Note: the PDK is modified. The flow below ran on IHP SG13G2 with a modified .lib file, in which the cells' delays, pin capacitances and power were randomly rescaled. The results are therefore not those of the original IHP SG13G2. The other PDK files (.lef, .gds, wire RC) are unchanged.

$ cat config.mk
export PLATFORM = ihp-sg13g2
export DESIGN_NAME = pt2272_frame_ctrl_flat
export DESIGN_NICKNAME = d
export VERILOG_FILES = /design/src/rtl/pt2272_pkg.sv /design/src/rtl/pt2272_frame_ctrl_if.sv /design/src/rtl/pt2272_idle_timer.sv /design/src/rtl/pt2272_frame_ctrl.sv /design/src/flat_wrapper.sv
export SDC_FILE = /design/constraint.sdc
export NUM_CORES = 1
export LEC_CHECK = 0
export BUFFER_PORTS_ARGS = -buffer_cell sg13g2_buf_2
export CAP_MARGIN = 20
export CORE_ASPECT_RATIO = 0.5
export CORE_MARGIN = 24
export CORE_UTILIZATION = 53
export DETAILED_ROUTE_END_ITERATION = 10
export LIB_FILES = /design/modified/sg13g2_stdcell_typ_1p20V_25C.lib
export PLACE_DENSITY = 0.74
export REMOVE_ABC_BUFFERS = 1
export SLEW_MARGIN = 20
export SYNTH_ARGS = -nofsm -noshare
export SYNTH_HDL_FRONTEND = slang
export SYNTH_SLANG_ARGS = --single-unit
$ cat constraint.sdc
create_clock -name clk -period 1.7 [get_ports clk]
set_input_delay 0.17 -clock clk [delete_from_list [all_inputs] [get_ports clk]]
set_output_delay 0.17 -clock clk [all_outputs]
set_load 0.01 [all_outputs]
$ cat src/rtl/pt2272_pkg.sv
// pt2272_pkg: shared PT2272/PT2262 symbol codes, frame states and frame length
package pt2272_pkg;
  typedef enum logic [1:0] {
    SYM_0    = 2'b00,
    SYM_1    = 2'b11,
    SYM_F    = 2'b10,
    SYM_SYNC = 2'b01
  } pt2272_sym_t;
  typedef enum logic [1:0] {
    HUNT    = 2'd0,
    COLLECT = 2'd1,
    TAIL    = 2'd2
  } frame_state_t;
  localparam int FRAME_TRITS = 12;
endpackage

$ cat src/rtl/pt2272_frame_ctrl_if.sv
// pt2272_frame_ctrl_if: symbol strobe/sym/addr_i in, D/dv/vt/frame_err out; master drives symbols, slave is the controller
interface pt2272_frame_ctrl_if #(
  parameter int ADDR_TRITS = 8,
  parameter int DATA_BITS  = 4
);
  logic                    sym_valid;
  logic [1:0]              sym;
  logic [2*ADDR_TRITS-1:0] addr_i;
  logic [DATA_BITS-1:0]    D;
  logic                    dv;
  logic                    vt;
  logic                    frame_err;
  modport master (output sym_valid, sym, addr_i, input D, dv, vt, frame_err);
  modport slave (input sym_valid, sym, addr_i, output D, dv, vt, frame_err);
endinterface

$ cat src/rtl/pt2272_idle_timer.sv
// pt2272_idle_timer: saturating idle counter; clk/reset, clear restarts it, expired is high once TIMEOUT_CYCLES idle cycles have elapsed
module pt2272_idle_timer #(
  parameter int TIMEOUT_CYCLES = 1023
) (
  input  logic clk,
  input  logic reset,
  input  logic clear,
  output logic expired
);
  localparam int W = $clog2(TIMEOUT_CYCLES + 1);
  localparam logic [W-1:0] LIM = W'(TIMEOUT_CYCLES);
  logic [W-1:0] idle_cnt;
  always_ff @(posedge clk or posedge reset)
    if (reset) idle_cnt <= '0;
    else if (clear) idle_cnt <= '0;
    else if (idle_cnt != LIM) idle_cnt <= idle_cnt + 1'b1;
  assign expired = idle_cnt == LIM;
endmodule

$ cat src/rtl/pt2272_frame_ctrl.sv
// pt2272_frame_ctrl: assembles 12-trit frames from clk/reset + bus (sym_valid, sym, addr_i), confirms repeated frames and drives D/dv/vt/frame_err
module pt2272_frame_ctrl
  import pt2272_pkg::*;
#(
  parameter int ADDR_TRITS     = 8,
  parameter int DATA_BITS      = 4,
  parameter int CONFIRM_FRAMES = 2,
  parameter int TIMEOUT_CYCLES = 1023
) (
  input logic clk,
  input logic reset,
  pt2272_frame_ctrl_if.slave bus
);
  localparam int NT = ADDR_TRITS + DATA_BITS;
  localparam int TW = $clog2(NT + 1);
  localparam logic [TW-1:0] LAST = TW'(NT - 1);
  localparam logic [2:0] CONF = 3'(CONFIRM_FRAMES);
  localparam logic [1:0] ST_HUNT = HUNT;
  localparam logic [1:0] ST_COLLECT = COLLECT;
  localparam logic [1:0] ST_TAIL = TAIL;
  logic [1:0]           state;
  logic [TW-1:0]        trit_cnt;
  logic [2:0]           match_cnt;
  logic [2:0]           next_match;
  logic [2*NT-1:0]      frame_buf;
  logic [DATA_BITS-1:0] cand;
  logic [DATA_BITS-1:0] d_q;
  logic [DATA_BITS-1:0] data;
  logic                 dv_q;
  logic                 vt_q;
  logic                 err_q;
  logic                 expired;
  logic                 data_ok;
  logic                 frame_ok;
  logic                 restart;
  logic                 confirm;
  logic                 is_sync;
  pt2272_idle_timer #(.TIMEOUT_CYCLES(TIMEOUT_CYCLES)) u_idle (
    .clk     (clk),
    .reset   (reset),
    .clear   (bus.sym_valid),
    .expired (expired)
  );
  // A data trit is legal only as 00 or 11, so its low bit is the data value.
  always_comb begin
    data = '0;
    data_ok = 1'b1;
    for (int i = 0; i < DATA_BITS; i++) begin
      data[i] = frame_buf[2*(ADDR_TRITS+i)];
      data_ok = data_ok & (frame_buf[2*(ADDR_TRITS+i)] == frame_buf[2*(ADDR_TRITS+i)+1]);
    end
  end
  assign is_sync    = bus.sym == SYM_SYNC;
  assign frame_ok   = data_ok && frame_buf[2*ADDR_TRITS-1:0] == bus.addr_i;
  assign restart    = match_cnt == '0 || data != cand;
  assign next_match = restart ? 3'd1 : match_cnt == CONF ? CONF : match_cnt + 3'd1;
  // Restart counts as a fresh transition so CONFIRM_FRAMES=1 accepts every new value.
  assign confirm    = next_match == CONF && (restart || match_cnt != CONF);
  always_ff @(posedge clk or posedge reset) begin
    if (reset) begin
      state     <= ST_HUNT;
      trit_cnt  <= '0;
      match_cnt <= '0;
      frame_buf <= '0;
      cand      <= '0;
      d_q       <= '0;
      dv_q      <= 1'b0;
      vt_q      <= 1'b0;
      err_q     <= 1'b0;
    end else begin
      dv_q  <= 1'b0;
      err_q <= 1'b0;
      if (bus.sym_valid) begin
        if (state == ST_HUNT) begin
          if (is_sync) begin
            state    <= ST_COLLECT;
            trit_cnt <= '0;
          end
        end else if (state == ST_COLLECT) begin
          if (is_sync) begin
            err_q     <= 1'b1;
            match_cnt <= '0;
            trit_cnt  <= '0;
          end else begin
            frame_buf[{trit_cnt, 1'b0} +: 2] <= bus.sym;
            trit_cnt <= trit_cnt + 1'b1;
            if (trit_cnt == LAST) state <= ST_TAIL;
          end
        end else if (is_sync) begin
          state    <= ST_COLLECT;
          trit_cnt <= '0;
          if (!frame_ok) begin
            err_q     <= 1'b1;
            match_cnt <= '0;
          end else begin
            cand      <= data;
            match_cnt <= next_match;
            if (confirm) begin
              d_q  <= data;
              dv_q <= 1'b1;
              vt_q <= 1'b1;
            end
          end
        end else begin
          err_q     <= 1'b1;
          match_cnt <= '0;
          state     <= ST_HUNT;
        end
      end else if (expired) begin
        state     <= ST_HUNT;
        vt_q      <= 1'b0;
        match_cnt <= '0;
        trit_cnt  <= '0;
      end
    end
  end
  assign bus.D         = d_q;
  assign bus.dv        = dv_q;
  assign bus.vt        = vt_q;
  assign bus.frame_err = err_q;
endmodule

$ cat src/flat_wrapper.sv
// flat-port wrapper written by rule: the top's interface ports become plain ports
module pt2272_frame_ctrl_flat import pt2272_pkg::*;
#(
  parameter int ADDR_TRITS     = 8,
  parameter int DATA_BITS      = 4,
  parameter int CONFIRM_FRAMES = 2,
  parameter int TIMEOUT_CYCLES = 1023
)
  (clk, reset, bus_sym_valid, bus_sym, bus_addr_i, bus_D, bus_dv, bus_vt, bus_frame_err);
  pt2272_frame_ctrl_if #(.ADDR_TRITS(ADDR_TRITS), .DATA_BITS(DATA_BITS)) bus_i ();
  input logic clk;
  input logic reset;
  input wire logic [$bits(bus_i.sym_valid)-1:0] bus_sym_valid;
  input wire logic [$bits(bus_i.sym)-1:0] bus_sym;
  input wire logic [$bits(bus_i.addr_i)-1:0] bus_addr_i;
  output wire logic [$bits(bus_i.D)-1:0] bus_D;
  output wire logic [$bits(bus_i.dv)-1:0] bus_dv;
  output wire logic [$bits(bus_i.vt)-1:0] bus_vt;
  output wire logic [$bits(bus_i.frame_err)-1:0] bus_frame_err;
  assign bus_i.sym_valid = bus_sym_valid;
  assign bus_i.sym = bus_sym;
  assign bus_i.addr_i = bus_addr_i;
  assign bus_D = bus_i.D;
  assign bus_dv = bus_i.dv;
  assign bus_vt = bus_i.vt;
  assign bus_frame_err = bus_i.frame_err;
  pt2272_frame_ctrl #(.ADDR_TRITS(ADDR_TRITS), .DATA_BITS(DATA_BITS), .CONFIRM_FRAMES(CONFIRM_FRAMES), .TIMEOUT_CYCLES(TIMEOUT_CYCLES)) u_core (.clk(clk), .reset(reset), .bus(bus_i));
endmodule
$ cat ihp-sg13g2_excerpts/config.mk
# Some lines of ihp-sg13g2/config.mk
# The design's config.mk overrides what is set with ?=.
export DONT_USE_CELLS += \
sg13g2_lgcp_1 \
sg13g2_sighold \
sg13g2_slgcp_1 \
sg13g2_dfrbp_2
export IO_PLACER_V ?= Metal2
export IO_PLACER_H ?= Metal3
export CORE_MARGIN ?= 17.5
export PLACE_DENSITY ?= 0.65
export MIN_ROUTING_LAYER    ?= Metal2
export MAX_ROUTING_LAYER    ?= Metal5
$ cat ihp-sg13g2_excerpts/tech.lef
# Some lines of ihp-sg13g2/lef/sg13g2_tech.lef
LAYER Metal2
  TYPE ROUTING ;
  DIRECTION VERTICAL ;
  PITCH 0.48 ;
  WIDTH 0.20 ;
END Metal2
LAYER Metal3
  TYPE ROUTING ;
  DIRECTION HORIZONTAL ;
  PITCH 0.42 ;
  WIDTH 0.20 ;
END Metal3
LAYER Metal4
  TYPE ROUTING ;
  DIRECTION VERTICAL ;
  PITCH 0.48 ;
  WIDTH 0.20 ;
END Metal4
LAYER Metal5
  TYPE ROUTING ;
  DIRECTION HORIZONTAL ;
  PITCH 0.42 ;
  WIDTH 0.20 ;
END Metal5
# Some lines of ihp-sg13g2/lef/sg13g2_stdcell.lef
SITE CoreSite
  CLASS CORE ;
  SIZE 0.48 BY 3.78 ;
END CoreSite
$ cat ihp-sg13g2_excerpts/setRC.tcl
# Some lines of ihp-sg13g2/setRC.tcl
# Resistance in kohm and capacitance in pF, per um of wire. Final timing uses extracted values instead.
set_layer_rc -layer Metal2 -resistance 2.53519E-03 -capacitance 1.69121E-04
set_layer_rc -layer Metal3 -resistance 1.54329E-03 -capacitance 1.82832E-04
set_layer_rc -layer Metal4 -resistance 6.31424E-04 -capacitance 1.66454E-04
set_layer_rc -layer Metal5 -resistance 6.84051E-04 -capacitance 8.57431E-05
set_wire_rc -signal -resistance 2.07259E-03 -capacitance 1.73072E-04
set_wire_rc -clock -resistance 2.48603E-03 -capacitance 1.44812E-04
$ cat ihp-sg13g2_excerpts/modified/cells.lib
/* modified .lib: these are not the original PDK's values */
/* An excerpt, not the whole library; the values are the modified ones that the flow read. Cells:
   for some kinds of gate, the type with the most total area after synthesis. Some cells of the
   worst setup path after layout are included. Delay tables are given for some arcs of that path,
   cut to the rows and columns near its slews and loads. Of an arc's conditions, only those that set
   its delay on the path are kept. Further tables are examples, with their first few index points
   only. Other cells, attributes and tables are omitted. */
/* /design/modified/sg13g2_stdcell_typ_1p20V_25C.lib (modified) */
library (sg13g2_stdcell_typ_1p20V_25C) {
  delay_model : table_lookup;
  capacitive_load_unit (1,pf);
  leakage_power_unit : "1pW";
  time_unit : "1ns";
  voltage_unit : "1V";
  input_threshold_pct_fall : 50;
  input_threshold_pct_rise : 50;
  nom_voltage : 1.2;
  output_threshold_pct_fall : 50;
  output_threshold_pct_rise : 50;
  slew_lower_threshold_pct_fall : 20;
  slew_lower_threshold_pct_rise : 20;
  slew_upper_threshold_pct_fall : 80;
  slew_upper_threshold_pct_rise : 80;
  power_lut_template (POWER_7x7ds1) {
    variable_1 : input_transition_time;
    variable_2 : total_output_net_capacitance;
  }
  lu_table_template (TIMING_DELAY_7x7ds1) {
    variable_1 : input_net_transition;
    variable_2 : total_output_net_capacitance;
  }
  power_lut_template (passive_POWER_7x1ds1) {
    variable_1 : input_transition_time;
  }
  cell (sg13g2_a21oi_1) {
    area : 9.072;
    cell_leakage_power : 93.8711;
    pin (Y) {
      direction : "output";
      function : "!((A1*A2)+B1)";
      timing () {
        related_pin : "A1";
        timing_sense : negative_unate;
        timing_type : combinational;
        cell_rise (TIMING_DELAY_7x7ds1) {
          index_1 ("0.0186, 0.0966, 0.174");
          index_2 ("0.001, 0.0234, 0.039");
          values ( \
            "0.0548849, 0.209083, 0.314421", \
            "0.0849979, 0.24706, 0.352894", \
            "0.101482, 0.278989, 0.38617" \
          );
        }
      }
    }
    pin (A1) {
      direction : "input";
      capacitance : 0.00274267;
    }
    pin (A2) {
      direction : "input";
      capacitance : 0.00277504;
    }
    pin (B1) {
      direction : "input";
      capacitance : 0.00261924;
    }
  }
  cell (sg13g2_and2_1) {
    area : 9.072;
    cell_leakage_power : 156.875;
    pin (X) {
      direction : "output";
      function : "(A*B)";
      timing () {
        related_pin : "A";
        timing_sense : positive_unate;
        timing_type : combinational;
        cell_rise (TIMING_DELAY_7x7ds1) {
          index_1 ("0.0186, 0.0966");
          index_2 ("0.001, 0.0234, 0.039");
          values ( \
            "0.0590048, 0.120223, 0.159119", \
            "0.0876536, 0.149738, 0.188566" \
          );
        }
      }
    }
    pin (A) {
      direction : "input";
      capacitance : 0.0021866;
    }
    pin (B) {
      direction : "input";
      capacitance : 0.00218106;
    }
  }
  cell (sg13g2_buf_1) {
    area : 7.2576;
    cell_leakage_power : 90.4599;
    pin (X) {
      direction : "output";
      function : "A";
    }
    pin (A) {
      direction : "input";
      capacitance : 0.00219549;
    }
  }
  cell (sg13g2_buf_2) {
    area : 9.072;
    pin (X) {
      direction : "output";
      function : "A";
      timing () {
        related_pin : "A";
        timing_sense : positive_unate;
        timing_type : combinational;
        cell_fall (TIMING_DELAY_7x7ds1) {
          index_1 ("0.174, 0.3294");
          index_2 ("0.001, 0.0468, 0.078");
          values ( \
            "0.110276, 0.169175, 0.201368", \
            "0.140899, 0.204128, 0.236268" \
          );
        }
      }
    }
    pin (A) {
      direction : "input";
      capacitance : 0.00254068;
    }
  }
  cell (sg13g2_dfrbpq_1) {
    area : 48.9888;
    cell_leakage_power : 750.459;
    pin (Q) {
      direction : "output";
      function : "IQ";
    }
    pin (CLK) {
      direction : "input";
      capacitance : 0.00304665;
      internal_power () {
        rise_power (passive_POWER_7x1ds1) {
          index_1 ("0.0186, 0.0966");
          values ( \
            "0.00762229, 0.00735574" \
          );
        }
      }
    }
    pin (D) {
      direction : "input";
      capacitance : 0.00156158;
    }
    pin (RESET_B) {
      direction : "input";
      capacitance : 0.00559533;
    }
    ff (IQ,IQN) {
      clear : "RESET_B'";
      clocked_on : "CLK";
      next_state : "D";
    }
  }
  cell (sg13g2_dfrbpq_2) {
    area : 50.8032;
    pin (Q) {
      direction : "output";
      function : "IQ";
      timing () {
        related_pin : "CLK";
        timing_sense : non_unate;
        timing_type : rising_edge;
        cell_rise (TIMING_DELAY_7x7ds1) {
          index_1 ("0.0186, 0.0966");
          index_2 ("0.001, 0.0468, 0.078");
          values ( \
            "0.212698, 0.303841, 0.359161", \
            "0.260386, 0.351517, 0.406795" \
          );
        }
      }
    }
    pin (CLK) {
      direction : "input";
      capacitance : 0.00305697;
    }
    pin (D) {
      direction : "input";
      capacitance : 0.00156561;
    }
    pin (RESET_B) {
      direction : "input";
      capacitance : 0.00564379;
    }
    ff (IQ,IQN) {
      clear : "RESET_B'";
      clocked_on : "CLK";
      next_state : "D";
    }
  }
  cell (sg13g2_inv_1) {
    area : 5.4432;
    cell_leakage_power : 92.6147;
    pin (Y) {
      direction : "output";
      function : "!(A)";
      timing () {
        related_pin : "A";
        timing_sense : negative_unate;
        timing_type : combinational;
        cell_rise (TIMING_DELAY_7x7ds1) {
          index_1 ("0.0186, 0.0966, 0.174");
          index_2 ("0.001, 0.0234");
          values ( \
            "0.0207703, 0.0857459", \
            "0.0402317, 0.128653", \
            "0.0499539, 0.16264" \
          );
        }
      }
    }
    pin (A) {
      direction : "input";
      capacitance : 0.00289612;
    }
  }
  cell (sg13g2_mux2_1) {
    area : 18.144;
    cell_leakage_power : 406.459;
    pin (X) {
      direction : "output";
      function : "(!S*A0)+(S*A1)";
      timing () {
        related_pin : "S";
        timing_sense : negative_unate;
        timing_type : combinational;
        when : "(A0 * !A1)";
        cell_rise (TIMING_DELAY_7x7ds1) {
          index_1 ("0.0186, 0.0966");
          index_2 ("0.001, 0.0234");
          values ( \
            "0.115562, 0.184804", \
            "0.148863, 0.218209" \
          );
        }
      }
      internal_power () {
        related_pin : "S";
        rise_power (POWER_7x7ds1) {
          index_1 ("0.0186, 0.0966, 0.174");
          index_2 ("0.001, 0.0234");
          values ( \
            "0.00835063, 0.00870078", \
            "0.0082666, 0.00859899", \
            "0.00823789, 0.00850515" \
          );
        }
      }
    }
    pin (A0) {
      direction : "input";
      capacitance : 0.00244688;
    }
    pin (A1) {
      direction : "input";
      capacitance : 0.00253846;
    }
    pin (S) {
      direction : "input";
      capacitance : 0.00444427;
    }
  }
  cell (sg13g2_nand2_1) {
    area : 7.2576;
    cell_leakage_power : 70.6837;
    pin (Y) {
      direction : "output";
      function : "!(A*B)";
    }
    pin (A) {
      direction : "input";
      capacitance : 0.0024819;
    }
    pin (B) {
      direction : "input";
      capacitance : 0.00256118;
    }
  }
  cell (sg13g2_nand4_1) {
    area : 10.8864;
    pin (Y) {
      direction : "output";
      function : "!(A*B*C*D)";
      timing () {
        related_pin : "B";
        timing_sense : negative_unate;
        timing_type : combinational;
        cell_fall (TIMING_DELAY_7x7ds1) {
          index_1 ("0.0966, 0.174, 0.3294");
          index_2 ("0.001, 0.0234, 0.039");
          values ( \
            "0.152454, 0.441523, 0.63453", \
            "0.181392, 0.489204, 0.68363", \
            "0.223204, 0.57592, 0.778461" \
          );
        }
      }
    }
    pin (A) {
      direction : "input";
      capacitance : 0.00246909;
    }
    pin (B) {
      direction : "input";
      capacitance : 0.00258889;
    }
    pin (C) {
      direction : "input";
      capacitance : 0.002605;
    }
    pin (D) {
      direction : "input";
      capacitance : 0.00257943;
    }
  }
  cell (sg13g2_nor2_1) {
    area : 7.2576;
    cell_leakage_power : 91.2159;
    pin (Y) {
      direction : "output";
      function : "!(A+B)";
    }
    pin (A) {
      direction : "input";
      capacitance : 0.00279743;
    }
    pin (B) {
      direction : "input";
      capacitance : 0.00268554;
    }
  }
  cell (sg13g2_nor4_2) {
    area : 21.7728;
    pin (Y) {
      direction : "output";
      function : "!(A+B+C+D)";
      timing () {
        related_pin : "A";
        timing_sense : negative_unate;
        timing_type : combinational;
        cell_rise (TIMING_DELAY_7x7ds1) {
          index_1 ("0.174, 0.3294");
          index_2 ("0.001, 0.0468");
          values ( \
            "0.243769, 0.68633", \
            "0.27974, 0.740899" \
          );
        }
      }
    }
    pin (A) {
      direction : "input";
      capacitance : 0.00529817;
    }
    pin (B) {
      direction : "input";
      capacitance : 0.00525979;
    }
    pin (C) {
      direction : "input";
      capacitance : 0.0052183;
    }
    pin (D) {
      direction : "input";
      capacitance : 0.00509125;
    }
  }
  cell (sg13g2_o21ai_1) {
    area : 9.072;
    cell_leakage_power : 122.841;
    pin (Y) {
      direction : "output";
      function : "!((A1+A2)*B1)";
      timing () {
        related_pin : "A1";
        timing_sense : negative_unate;
        timing_type : combinational;
        cell_rise (TIMING_DELAY_7x7ds1) {
          index_1 ("0.0186, 0.0966, 0.174");
          index_2 ("0.001, 0.0234");
          values ( \
            "0.0748625, 0.250462", \
            "0.10679, 0.286756", \
            "0.12755, 0.317817" \
          );
        }
      }
    }
    pin (A1) {
      direction : "input";
      capacitance : 0.00306811;
    }
    pin (A2) {
      direction : "input";
      capacitance : 0.00303995;
    }
    pin (B1) {
      direction : "input";
      capacitance : 0.00292076;
    }
  }
  cell (sg13g2_or4_1) {
    area : 14.5152;
    cell_leakage_power : 158.86;
    pin (X) {
      direction : "output";
      function : "(A+B+C+D)";
      timing () {
        related_pin : "A";
        timing_sense : positive_unate;
        timing_type : combinational;
        cell_rise (TIMING_DELAY_7x7ds1) {
          index_1 ("0.0186, 0.0966, 0.174");
          index_2 ("0.001, 0.0234");
          values ( \
            "0.109431, 0.222249", \
            "0.179221, 0.291791", \
            "0.227446, 0.342018" \
          );
        }
      }
    }
    pin (A) {
      direction : "input";
      capacitance : 0.00238082;
    }
    pin (B) {
      direction : "input";
      capacitance : 0.00229738;
    }
    pin (C) {
      direction : "input";
      capacitance : 0.00226724;
    }
    pin (D) {
      direction : "input";
      capacitance : 0.00219171;
    }
  }
  cell (sg13g2_xnor2_1) {
    area : 14.5152;
    cell_leakage_power : 278.517;
    pin (Y) {
      direction : "output";
      function : "!(A^B)";
      timing () {
        related_pin : "A";
        timing_sense : positive_unate;
        timing_type : combinational;
        when : "B";
        cell_rise (TIMING_DELAY_7x7ds1) {
          index_1 ("0.0186, 0.0966");
          index_2 ("0.001, 0.0234, 0.039");
          values ( \
            "0.113033, 0.2184, 0.285451", \
            "0.16106, 0.267953, 0.335335" \
          );
        }
      }
      internal_power () {
        related_pin : "B";
        rise_power (POWER_7x7ds1) {
          index_1 ("0.0186, 0.0966");
          index_2 ("0.001, 0.0234, 0.039");
          values ( \
            "0.00485234, 0.00483218, 0.00472209", \
            "0.00464666, 0.00474282, 0.00471945" \
          );
        }
      }
    }
    pin (A) {
      direction : "input";
      capacitance : 0.00556557;
    }
    pin (B) {
      direction : "input";
      capacitance : 0.00503743;
    }
  }
}
(results with the modified .lib)
# == Use of the excerpt's cells after synthesis ==
# synth_cell_usage
cell_type,count,total_area_um2
dfrbpq_1,54,2645.4
mux2_1,30,544.3
xnor2_1,26,377.4
nand2_1,25,181.4
o21ai_1,20,181.4
nand4_1,13,141.5
nor2_1,15,108.9
buf_1,9,65.3
a21oi_1,6,54.4
inv_1,7,38.1
or4_1,2,29.0
and2_1,3,27.2
nor4_2,1,21.8
other types (12),53,549.7
all cells,264,4966.0

# == Worst setup path after layout, arc by arc ==
# Loads are pin plus wire capacitance. Wire resistance can move a delay away from a plain table lookup.
# layout_path_start
kind,reg-to-reg
launch_clock_arrival_ns,0.2107
# layout_arcs
cell_type,arc,edge_in_out,input_wire_delay_ns,input_slew_ns,load_cap_pF,arc_delay_ns,out_arrival_ns
dfrbpq_2,CLK -> Q,rise -> rise,0.0000,0.0464,0.0094,0.2463,0.4569
xnor2_1,A -> Y,rise -> rise,0.0001,0.0427,0.0062,0.1526,0.6096
nand4_1,C -> Y,rise -> fall,0.0001,0.1246,0.0113,0.3087,0.9184
nor4_2,A -> Y,fall -> rise,0.0002,0.2534,0.0075,0.3262,1.2447
nand4_1,B -> Y,rise -> fall,0.0001,0.2350,0.0055,0.2628,1.5076
buf_2,A -> X,fall -> fall,0.0001,0.1870,0.0291,0.1490,1.6567
mux2_1,S -> X,fall -> rise,0.0002,0.0550,0.0019,0.1339,1.7908
# layout_path_end
arrival_ns,1.7908
t_required_ns,1.7641
slack_ns,-0.0267

(results with the modified .lib)
==> metrics.txt <==
max-fanout violation count=0; Pins Over Slew Limit=0; filler instances=442; total gr overflow=0; Worst Hold Depth=2; first-pass GRT wire length=14.1 mm; Slew headroom=88.0%; vias per cell=slightly above 6; Tap Count=0; largest net degree at the start of global routing=9; min-delay src=bus_sym_valid; Mapped Cells=264; Synth top area share=53.3%; DRC=0; design area=5750 sq um; Slowest Stage Delay on Critical Path=0.33 ns; Seq/Total Area, Yosys=53.3%; total power=1.87 mW; RSZ-0062 raised after global routing=yes; outcome=finished with violations; WP buf/inv=1; yosys warns=1; Reg area=2650 sq um; minimum clock period=approximately 1.7 ns; leakage=236 nW; die boundary width=approximately 180 um; Synth Register Bits=54; critical path startpoint category=flop; syn avg cell area=18.8 sq um; Fmax=0.579 GHz; worst r2r src=u_core.frame_buf[3]; Crit. End Element=flop; Die ar.=21,500 sq um; Crit Path Max Fanout=6; Power Dens Cells=approximately 330 nW/um^2; IO Pins=28; pre-CTS setup slack=-0.0592 ns; maximum root-to-sink buffer count=2; r2r endpoint=u_core.bus.D[2]; CTS sink cnt=54; root buf cell=buf_4; DR iter-0 viols=181; clk slew on worst S/H paths=approximately 0.050 ns; Area growth, synth to finish=15.8%; Slowest cell on crit path=nor4_2; reg2reg setup slack=-0.03 ns; CTS Buf Count=9; setup slack after layout=-0.0267 ns; Placement Rows=17; first-pass iteration count of the detailed router=4; H-tree levels=3; latest clock arrival within the worst-skew pair=around 0.21 ns; CP dominant cell by count=nand4_1; max-cap viol count=0; worst setup path class=flop to flop; Worst VDD drop=3.49 mV; Multi-input gate area=2240 sq um; Min-Delay Path Class=input pin to flop; Critical Path RT=1.76 ns; Antenna Cells=0; Syn Std Cell Area=4970 sq um; layer with the highest usage=Metal2; WL/cell=25.4 um; delay-heaviest family, CP=simple AND/OR/NAND/NOR gates; via count=2,164; failing checks=setup timing; largest cells by area after synthesis=dfrbpq_1 (53%), mux2_1 (11%), xnor2_1 (7.6%); Antenna Nets Post-Route=0; number of hold buffers added after CTS=0; final worst path period share=102%; gpl congestion=0.497; CTS tree=built; Core Area=around 8800 sq um; initial antenna violation count=0; total wire length=8.90 mm; grt Metal4 use=0%; cell taking the most area after synthesis=dfrbpq_1; GR Layer Usage Metal3=under 10%; port bufs=27; Starting Density=between 50% and 60%; height of the die=~120 um; vias in the first global route=between 2,000 and 2,500; GRT Total Usage=5.77%; endpoints failing setup=10; final hold slack=0.175 ns; Hold Vio Cnt, Final=0; Worst Reg-to-Reg Cells=6; worst hold endpoint=u_core.u_idle.idle_cnt[9]; Nets=372; Crit path arrival time=between 1.5 and 2 ns; critical-path cell list=xnor2_1 > nand4_1 > nor4_2 > nand4_1 > buf_2 > mux2_1; routing usage on Metal2=14.2%; share of layout cells above drive strength 1=15.1%; post-synth cell types=25; Post-DP HPWL=6.95 mm; skew final=0.00607 ns; worst slew pin tran=a little over 0.3 ns; dpl cell area=5510 sq um
where the power goes:
group,total [mW],switching (mW),internal (mW)
clock network,0.412,0.280,0.131
registers,1.27,0.0286,1.24
logic,0.194,0.114,0.0798
total,1.87,0.423,1.45
layout by cell type (no fill, tap or decap):
cell type  count
xor2_1         5
nand2b_1       9
mux2_1        30
nand4_1       13
nor2b_1        8
dfrbpq_1      52
buf_4          9
and2_1         3
nor4_1         4
and4_1         1
nor4_2         2
nor3_1         5
or2_1          2
or3_1          1
buf_1         47
o21ai_1       20
nor2_2         1
nor2_1        14
a21o_1         3
buf_2         38
nand3b_1       3
a22oi_1        1
a21oi_1        6
nand2b_2       1
nand2_1       25
dfrbpq_2       2
or4_1          2
inv_1          9
xnor2_1       26
nand3_1        9
through the flow:
stage / setup TNS [ns] / util [%] / instances
after floorplan: -2.45 / - / 255
after global placement: 0 / 62.7 / 331
after detailed placement: -0.238 / 62.7 / 331
after CTS: 0 / 64.3 / 342
after global routing: -1.52 / 65.4 / 351
final: -0.143 / 65.4 / 351
worst max path at each step:
| stage | cells past startpoint | to | from |
|---|---|---|---|
| CTS | 6 | u_core.bus.D[0] | u_core.frame_buf[20] |
| global placement | 7 | u_core.cand[3] | u_core.frame_buf[10] |
| detailed placement | 7 | u_core.cand[1] | u_core.frame_buf[3] |
| finish | 6 | u_core.bus.D[2] | u_core.frame_buf[3] |
| floorplan | 5 | u_core.bus.vt | u_core.frame_buf[22] |
| global route | 6 | u_core.bus.D[2] | u_core.frame_buf[0] |
cell families (layout without fill, tap and decap cells):
family,after synthesis,in the layout,share of synthesized area [%]
buffers and inverters,16,103,2.08
muxes,30,30,11.0
DFF,54,54,53.3
AOI/OAI and AO/OA,30,30,5.74
and+or+nand+nor,103,103,18.9
xor gates and xnor gates,31,31,9.06
what timing repair did:
item | in CTS | in global routing
endpoints found under the hold margin | 0 | 0
setup endpoints to repair | 8 | 21
resized for setup | 1 | 8
pin swaps | 4 | 15
setup buffers | 0 | 9
Yosys cell counts:
cell type  instances
nand4_1           13
nand2b_1          10
or2_1              2
buf_1              9
inv_1              7
nor2b_1            8
nand2_1           25
nor4_2             1
nand3_1            9
nor3_1             5
a21o_1             3
mux2_1            30
o21ai_1           20
or3_1              1
or4_1              2
nor4_1             5
a21oi_1            6
xor2_1             5
a22oi_1            1
xnor2_1           26
nor2_1            15
nand3b_1           3
and4_1             1
and2_1             3
dfrbpq_1          54
registers in the layout (all words and copies together), names as in the netlist:
name,cells
u_core.bus.D,4
u_core.bus.dv,1
u_core.bus.frame_err,1
u_core.bus.vt,1
u_core.cand,4
u_core.frame_buf,24
u_core.match_cnt,3
u_core.state,2
u_core.trit_cnt,4
u_core.u_idle.idle_cnt,10
layout make-up:
class                      instances  share of cell area (%)
multi-input combinational        194                    38.9
sequential                        54                    46.1
clock inverter                     2                   0.189
clock buffer                       9                    2.27
inverter                           7                   0.662
timing repair buffer              85                    11.9
routing by layer:
| layer | up-vias | wire, um |
|---|---|---|
| Metal5 | - | 0 |
| Metal4 | 0 | 328 |
| Metal3 | 60 | 4000 |
| Metal2 | 971 | 4570 |
| Metal1 | 1133 | - |
No activity file was read; power rests on OpenSTA's default activity.
